==> src/rtl/ecc_decode_ctrl.sv <==
`timescale 1ns/1ps
// ecc_decode_ctrl: walks NUM_WORDS SECDED-encoded 16-bit codewords in data memory,
// corrects single errors, flags double errors and writes data plus status back.
module ecc_decode_ctrl #(
    parameter int NUM_WORDS = 15,
    parameter int SRC_BASE  = 30,
    parameter int DST_BASE  = 0
) (
    input  logic       Clk,
    input  logic       Reset,
    input  logic       Start,
    output logic       Busy,
    output logic       Done,
    output logic [7:0] MemAddr,
    input  logic [7:0] MemRdData,
    output logic       MemWrEn,
    output logic [7:0] MemWrData,
    output logic [7:0] Err1Cnt,
    output logic [7:0] Err2Cnt
);

    typedef enum logic [2:0] {IDLE, RDL, RDM, LATM, FIX, WRL, WRM, DONE} state_t;

    localparam logic [7:0] SRC_B    = 8'(SRC_BASE);
    localparam logic [7:0] DST_B    = 8'(DST_BASE);
    localparam logic [5:0] LAST_IDX = 6'(NUM_WORDS - 1);

    state_t      r_state, w_next;
    logic [5:0]  r_idx;
    logic [7:0]  r_lsw, r_msw;
    logic        r_fix_phase;
    logic [3:0]  r_syn;
    logic        r_gpar;
    logic [10:0] r_data;
    logic [1:0]  r_flags;
    logic [7:0]  r_err1, r_err2;

    logic [15:0] w_code;
    logic [3:0]  w_syn;
    logic        w_gpar;
    logic [10:0] w_dflip;
    logic [10:0] w_data;
    logic [1:0]  w_flags;
    logic [7:0]  w_offset;

    assign w_offset = {1'b0, r_idx, 1'b0};
    assign Err1Cnt  = r_err1;
    assign Err2Cnt  = r_err2;

    // NOTE: sequential state uses non-blocking assignments so all registers sample pre-edge values.
    always_ff @(posedge Clk) begin
        if (!Reset) r_state <= IDLE;
        else        r_state <= w_next;
    end

    always_comb begin
        w_next = r_state;
        case (r_state)
            IDLE:    if (Start) w_next = RDL;
            RDL:     w_next = RDM;
            RDM:     w_next = LATM;
            LATM:    w_next = FIX;
            FIX:     w_next = r_fix_phase ? WRL : FIX;
            WRL:     w_next = WRM;
            WRM:     w_next = (r_idx == LAST_IDX) ? DONE : RDL;
            DONE:    w_next = IDLE;
            default: w_next = IDLE;
        endcase
    end

    // FIX spends two cycles: syndrome is registered first, correction applied second.
    always_comb begin
        w_code   = {r_msw, r_lsw};
        w_syn[0] = ^(w_code & 16'hAAAA);
        w_syn[1] = ^(w_code & 16'hCCCC);
        w_syn[2] = ^(w_code & 16'hF0F0);
        w_syn[3] = ^(w_code & 16'hFF00);
        w_gpar   = ^w_code;
    end

    // NOTE: every comb output gets a default first so no path can infer a latch.
    always_comb begin
        w_dflip = '0;
        case (r_syn)
            4'd3:    w_dflip = 11'h001;
            4'd5:    w_dflip = 11'h002;
            4'd6:    w_dflip = 11'h004;
            4'd7:    w_dflip = 11'h008;
            4'd9:    w_dflip = 11'h010;
            4'd10:   w_dflip = 11'h020;
            4'd11:   w_dflip = 11'h040;
            4'd12:   w_dflip = 11'h080;
            4'd13:   w_dflip = 11'h100;
            4'd14:   w_dflip = 11'h200;
            4'd15:   w_dflip = 11'h400;
            default: w_dflip = '0;
        endcase
        w_flags = 2'b00;
        w_data  = {w_code[15:9], w_code[7:5], w_code[3]};
        if (r_gpar) begin
            w_flags = 2'b01;
            w_data  = w_data ^ w_dflip;
        end else if (r_syn != 4'd0) begin
            w_flags = 2'b10;
        end
    end

    always_ff @(posedge Clk) begin
        if (!Reset) begin
            r_idx       <= '0;
            r_lsw       <= '0;
            r_msw       <= '0;
            r_fix_phase <= 1'b0;
            r_syn       <= '0;
            r_gpar      <= 1'b0;
            r_data      <= '0;
            r_flags     <= '0;
            r_err1      <= '0;
            r_err2      <= '0;
        end else begin
            case (r_state)
                IDLE: if (Start) begin
                    r_idx  <= '0;
                    r_err1 <= '0;
                    r_err2 <= '0;
                end
                RDM:  r_lsw <= MemRdData;
                LATM: r_msw <= MemRdData;
                FIX: begin
                    r_fix_phase <= ~r_fix_phase;
                    if (!r_fix_phase) begin
                        r_syn  <= w_syn;
                        r_gpar <= w_gpar;
                    end else begin
                        r_data  <= w_data;
                        r_flags <= w_flags;
                        if (w_flags[0] && r_err1 != 8'hFF) r_err1 <= r_err1 + 8'd1;
                        if (w_flags[1] && r_err2 != 8'hFF) r_err2 <= r_err2 + 8'd1;
                    end
                end
                WRM:  if (r_idx != LAST_IDX) r_idx <= r_idx + 6'd1;
                default: ;
            endcase
        end
    end

    // Write strobe is qualified by Reset so a reset landing on a write edge stores nothing.
    always_comb begin
        Busy      = (r_state != IDLE) && (r_state != DONE);
        Done      = (r_state == DONE);
        MemAddr   = '0;
        MemWrEn   = 1'b0;
        MemWrData = '0;
        case (r_state)
            RDL: MemAddr = SRC_B + w_offset;
            RDM: MemAddr = SRC_B + w_offset + 8'd1;
            WRL: begin
                MemWrEn   = Reset;
                MemAddr   = DST_B + w_offset;
                MemWrData = r_data[7:0];
            end
            WRM: begin
                MemWrEn   = Reset;
                MemAddr   = DST_B + w_offset + 8'd1;
                MemWrData = {r_flags, 3'b000, r_data[10:8]};
            end
            default: ;
        endcase
    end

endmodule

==> config.mk <==
export PLATFORM = asap7
export DESIGN_NAME = ecc_decode_ctrl
export DESIGN_NICKNAME = d
export VERILOG_FILES = /design/src/rtl/ecc_decode_ctrl.sv
export SDC_FILE = /design/constraint.sdc
export NUM_CORES = 1
export LEC_CHECK = 0
export BUFFER_PORTS_ARGS = -buffer_cell BUFx2_ASAP7_75t_R
export CAP_MARGIN = 0
export CORE_UTILIZATION = 35
export CORNER = TC
export DETAILED_ROUTE_END_ITERATION = 8
export SLEW_MARGIN = 10
export SYNTH_ARGS = -nofsm -noshare
export SYNTH_HDL_FRONTEND = slang
export SYNTH_SLANG_ARGS = --single-unit
==> constraint.sdc <==
# times in ps, capacitances in fF
create_clock -name Clk -period 330 [get_ports Clk]
set_input_delay 66 -clock Clk [delete_from_list [all_inputs] [get_ports Clk]]
set_output_delay 66 -clock Clk [all_outputs]
set_load 2 [all_outputs]
==> results of run 1 <==
==> timing repair <==
item,in CTS,in global routing
pin swaps,4,4
setup endpoints to repair,16,16
setup buffers,6,3
hold buffers,0,0
gates resized for setup,20,5
==> power groups by stage <==
stage | clock [W] | combinational [W] | sequential [W]
after floorplan | 0 | 0.0000935 | 0.000279
after global placement | 0 | 0.000106 | 0.000281
after detailed placement | 0 | 0.000107 | 0.000281
after CTS | 0.000206 | 0.000111 | 0.000270
after global routing | 0.000215 | 0.000119 | 0.000270
final | 0.000203 | 0.000114 | 0.000270
==> layout make-up <==
cell class                      count  area [µm²]  share of cell area (%)
Clock buffer                       12        1.63                    2.52
Clock inverter                      4       0.408                   0.630
Inverter                           39        1.85                    2.86
Multi-Input combinational cell    281        32.1                    49.6
Sequential cell                    71        20.7                    32.0
Tap cell                           92        2.68                    4.14
Timing Repair Buffer               64        5.41                    8.35
==> synthesized netlist by cell type, drive strengths merged (3+ instances only) <==
library cell	instances	area, µm²
XNOR2	43	7.04
OR3	16	1.40
OR2	12	1.05
AND2	15	1.37
AO21	22	1.98
AOI21	5	0.583
OA21	11	1.12
BUF	21	1.68
AND4	16	1.65
NOR2	20	1.75
AND5	5	0.583
INV	39	1.82
XOR2	3	0.481
OAI22	6	0.875
AO32	10	1.24
OA211	32	3.73
AND3	22	1.95
NAND2	31	2.77
NOR3	3	0.481
DFFHQN	71	20.7
==> routing by layer <==
| metal | up-vias | global-route usage [%] |
|---|---|---|
| M7 | - | 0 |
| M6 | 0 | 0 |
| M5 | 0 | 2.36 |
| M4 | 42 | 2.26 |
| M3 | 144 | 12.1 |
| M2 | 2062 | 13.3 |
| M1 | 1526 | - |
==> logic make-up after synthesis <==
logic type | count (synthesis)
flops | 71
xor+xnor | 46
compound gates | 92
buf+inv | 60
simple gates | 143
==> flip-flops by register name, indices dropped and copies added (netlist names) <==
| name | count |
|---|---|
| r_data | 11 |
| w_dflip | 11 |
| Err1Cnt | 8 |
| Err2Cnt | 8 |
| r_lsw | 8 |
| r_msw | 8 |
| r_idx | 6 |
| r_syn | 4 |
| r_state | 3 |
| r_flags | 2 |
| r_fix_phase | 1 |
| r_gpar | 1 |
==> through the flow <==
stage               worst slack, ps  cells  TNS (ps)  hold WS (ps)  utilization [%]
finish                        -4.70    563     -4.70          30.9             41.5
global route                  -14.9    563     -56.7          25.7             41.5
CTS                           -7.09    560     -13.7          28.6             41.1
detailed placement             44.1    538         0          56.3             39.0
global placement               49.3    538         0          56.4             39.0
floorplan                      44.3    412         0          53.9                -
==> layout by cell type (no fill, tap or decap), types with 2 or more instances in the layout <==
master	instances
DFFHQNx1	71
BUFx2	38
INVx1	33
XNOR2x2	33
OA211x2	32
NAND2x1	30
BUFx3	21
NOR2x1	20
AND3x1	19
AO21x1	18
AND4x1	15
OR3x1	14
OA21x2	11
OR2x2	11
AND2x2	10
XNOR2x1	10
BUFx4	9
OAI22x1	6
BUFx6f	6
AND2x4	5
AO32x1	5
INVx3	5
AOI21x1	5
AO32x2	5
AND5x1	4
AO21x2	4
NOR3x1	3
XOR2x2	3
INVx2	2
OR3x2	2
OAI21x1	2
OR5x1	2
AO31x2	2
AND3x2	2
INVx6	2
==> worst min-delay path by stage <==
stage | from | slack [ps] | end | cells after the start
2_1_floorplan | Err2Cnt[7] | 54 | Err2Cnt[7] | 1
3_3_place_gp | Err2Cnt[7] | 56 | Err2Cnt[7] | 1
3_5_place_dp | Err2Cnt[7] | 56 | Err2Cnt[7] | 1
4_1_cts | MemRdData[3] | 29 | r_lsw[3] | 2
5_1_grt | MemRdData[3] | 26 | r_msw[3] | 2
6_report | MemRdData[1] | 31 | r_msw[1] | 2
==> impl_metrics.toml, run 1 <==
[run_status]
run_status = "complete, but fails checks"
violations = "negative setup slack"

[sta]
period_share_pct = 101
fin_ws_ps = -4.70
max_freq_ghz = 2.99
final_max_slew_viol_count = 0
slew_headroom_pct = 54.4
skew_ps = 3.77
setup_viol = 1
hold_viol = 0
worstMarginPinSlew_ps = 146
period_needed_ps = 335
rsz0062_at_grt = "yes"

[critical_path]
path_depth = 6
crit_start = "r_state[2]"
crit_family = "simple AND/OR/NAND/NOR gates"
crit_buf_inv = 2
cp_max_fo = 3
path_cells = "BUFx3 > AND3x4 > AND2x4 > XNOR2x2 > AND2x4 > BUFx6f"
cpMostUsedCell = "AND2x4"
cp_slowest_cell = "DFFHQNx1"
crit_required_ps = 264
critPathCapture = "MemAddr[4]"
startpoint_type = "flop"
slowest_delay_ps = 62
reg2reg_slack_ps = 29
reg2reg_depth = 7
critical_path_arrival_ps = 269
critPathCaptureType = "output port"
rr_startpoint = "r_state[0]"
worst_r2r_endpoint = "Err1Cnt[2]"
worstSetupPathType = "flop to output port"

[detailed_routing]
wl_m4_um = 62
vias_per_cell = 6.70
top_layer = "M5"
m2_length_um = 429
dr.pass1.iters = 3
post_drt_wl_per_cell_um = 1.83
wirelength_um = 1030
ant_nets = 0
route.vias.total = 3774
drtIter0Drc = 86
wl_m3_um = 501
drc = 0

[cells_and_area]
layout.nets = 477
final_area_um2 = 64.8
diodes = 0
layout-drive-gt1-share_pct = 45.2
fillers = 778
syn2layout_area_growth_pct = 16.4

[grt]
track_usage_pct = 6.17
grt_max_degree = 39
grt_pass1_wl_um = 1680
first_global_vias = 3659
overflow = 0

[synth]
synth-compound-area-share_pct = 19.0
syn_area_per_cell_um2 = 0.135
synthXorXnorAreaFrac_pct = 13.5
async_reset_ff_share_pct = 0
yosys_warnings = 1
synthAdderAreaFrac_pct = 0
ys.flop_type = "DFFHQNx1"
yosys_register_bits = 71
synthSimpleGateAreaFrac_pct = 24.0
seq_area_frac_synth_pct = 37.2
netlist_area_um2 = 55.7
synth_comb_area_leader = "simple AND/OR/NAND/NOR gates"
synth_cell_types = 35
synth_nets = 423
syn_inst = 412

[placed_design]
dpl_cell_area_um2 = 60.9
io_buffers = 45
routabilityCongestion = 0.551
hpwl_um = 747

[floorplanning]
chipWidth_um = 14.6
die_h_um = 14.6
start_util_pct = 35.6
coreArea_um2 = 156
die_area_um2 = 213
row_count = 46
io_pins = 46

[clock_network]
htreeDepth = 3
cts_tree = "done"
cts_num_sinks = 71
path_clk_slew_ps = 25
clk_latency_ps = 65
numCtsBuffers = 9
clk_path_buf_depth = 2
root_buffer = "BUFx4"

[power]
p_per_area_nw_per_um2 = 9050
internal-power_w = 0.000427
switching_power_w = 0.000160
vdd_drop_max_mv = 2.59
clkPwrFrac_pct = 34.6
finalPower_w = 0.000586
p_seq_share_pct = 46.0
leakage_nw = 63.7
pwr-share-comb_pct = 19.5
sw_frac_of_total_pct = 27.2

[run]
cap_violations = 0

[worst_hold_path]
hold_path_class = "input port to flop"
No activity file was read; power rests on OpenSTA's default activity.
==> inputs of run 2 (changes only) <==
- REMOVE_ABC_BUFFERS: unset -> 1
- clock period: 330 -> 320 ps (I/O delays scaled with it)
==> run 2 against run 1 <==
Effect of this change: non-clock buffer count grew 7; global-route usage shrank 0.056 points; final cell count up 0.89%; highest routed layer unchanged; critical endpoint is now MemAddr[6]; die area stayed put; the flow still finishes with violations (negative setup slack); cell area increased by 0.92%; sequential cell count unchanged.
==> impl_metrics.toml, run 2 (synthesis results as in run 1) <==
[critical_path]
reg2reg_depth = 7
path_cells = "BUFx3 > INVx3 > OR3x1 > XNOR2x2 > AND2x2 > BUFx3"
worst_r2r_endpoint = "r_lsw[5]"
worstSetupPathType = "flop to output port"
crit_family = "flip-flops"
rr_startpoint = "r_state[2]"
slowest_delay_ps = 69
crit_required_ps = 256
cpMostUsedCell = "BUFx3"
startpoint_type = "flop"
critical_path_arrival_ps = 263
reg2reg_slack_ps = 17
crit_buf_inv = 3
cp_max_fo = 4
cp_slowest_cell = "DFFHQNx1"
critPathCaptureType = "output port"

[clock_network]
cts_tree = "done"
root_buffer = "BUFx4"
postCtsHoldBufs = 0
clk_latency_ps = 62
htreeDepth = 3
clk_path_buf_depth = 2
path_clk_slew_ps = 23
cts_num_sinks = 71
numCtsBuffers = 9

[floorplanning]
row_count = 46
die_area_um2 = 213
die_h_um = 14.6
coreArea_um2 = 156
chipWidth_um = 14.6
start_util_pct = 35.6
io_pins = 46

[cells_and_area]
diodes = 0
mostFrequentLayoutCells = "DFFHQNx1 (71), BUFx3 (36), INVx1 (33), XNOR2x2 (33), OA211x2 (32)"
final_util_pct = 41.8
layout-drive-gt1-share_pct = 45.8
syn2layout_area_growth_pct = 17.5
final_common_cell = "DFFHQNx1"
layout.nets = 484

[detailed_routing]
wirelength_um = 1030
dr.pass1.iters = 4
route.vias.total = 3754
wl_m3_um = 468
post_drt_wl_per_cell_um = 1.81
wl_m4_um = 55
drtIter0Drc = 44
vias_per_cell = 6.61
m2_length_um = 470
drc = 0
ant_nets = 0

[grt]
first_global_vias = 3586
grt_max_degree = 62
grt_pass1_wl_um = 1700
track_usage_pct = 6.11
overflow = 0

[sta]
setup_viol = 7
max_freq_ghz = 3.06
skew_ps = 3.70
hold_viol = 0
slew_headroom_pct = 54.3
final_max_slew_viol_count = 0
period_share_pct = 102
fin_ws_ps = -7.20
rsz0062_at_grt = "yes"
period_needed_ps = 327
worstMarginPinSlew_ps = 146

[power]
leakage_nw = 65.5
p_per_area_nw_per_um2 = 9210
finalPower_w = 0.000602
vdd_drop_max_mv = 2.80

[worst_hold_path]
hold_end = "r_msw[2]"
hold_start = "MemRdData[2]"
hold_path_class = "input port to flop"
hold_depth = 2

[placed_design]
routabilityCongestion = 0.553
hpwl_um = 747
io_buffers = 45

[run_status]
run_status = "complete, but fails checks"
violations = "negative setup slack"

[run]
cap_violations = 0
==> run 2: cell count changes in the layout (fill, tap and decap cells not counted), moves of 2 or more <==
cell    change
BUFx3      +15
AND2x2      +2
AND2x4      -2
BUFx10      +2
INVx6       -2
BUFx2       -9
==> run 2: worst register-to-register path, stage by stage (launching register included) <==
cell,delay (ps)
DFFHQNx1,69
BUFx3,27
INVx3,7
BUFx3,19
BUFx3,27
OR3x1,78
NAND2x1,34
OA211x2,30
==> run 2: cell type report <==
type | count | area [µm²]
fillers | 759 | 90.9
multi-input cells | 281 | 32.0
flip-flops and latches | 71 | 20.7
repair buffers | 71 | 6.20
well taps | 92 | 2.68
clock buffers | 13 | 1.88
inverters | 39 | 1.87
clock inverters | 1 | 0.0729
==> run 2: how the worst max path moves through the flow <==
stage                          start            to  cells past startpoint
final                     r_state[2]    MemAddr[6]                      6
after global routing      r_state[2]    MemAddr[6]                      6
after CTS                 r_state[2]  MemWrData[1]                      4
after detailed placement  r_state[2]    MemAddr[6]                      5
after global placement    r_state[2]    MemAddr[6]                      5
after floorplan           r_state[2]    MemAddr[6]                      4
==> run 2: what timing repair did <==
item	CTS	global route
pin swaps	8	6
resized for setup	24	9
setup buffers	13	3
endpoints found under the setup margin	17	15
==> run 2: through the flow <==
stage	std cells	hold slack, ps	cell area [µm²]	TNS, ps	setup slack, ps
2_1_floorplan	391	53.9	54.0	0	7.09
3_5_place_dp	539	58.8	61.0	0	24.4
3_3_place_gp	539	58.8	61.0	0	27.1
5_1_grt	568	27.1	65.4	-138	-17.8
4_1_cts	565	30.1	64.9	-92.4	-12.0
6_report	568	32.7	65.4	-19.7	-7.20
==> run 2: power breakdown <==
group / leakage (nW) / total (W) / switching [W] / internal [W]
logic: 47.3 / 0.000119 / 0.0000529 / 0.0000663
registers: 15.6 / 0.000278 / 0.00000744 / 0.000270
clock network: 2.62 / 0.000205 / 0.0000908 / 0.000115
==> run 2: per-layer routing <==
metal / share of wire, % / vias up / global-route usage, %
M1: - / 1537 / -
M2: 46 / 2050 / 14.8
M3: 46 / 135 / 11.1
M4: 5.4 / 32 / 1.79
M5: 3.1 / 0 / 2.34
M6: 0 / 0 / 0
M7: 0 / - / 0
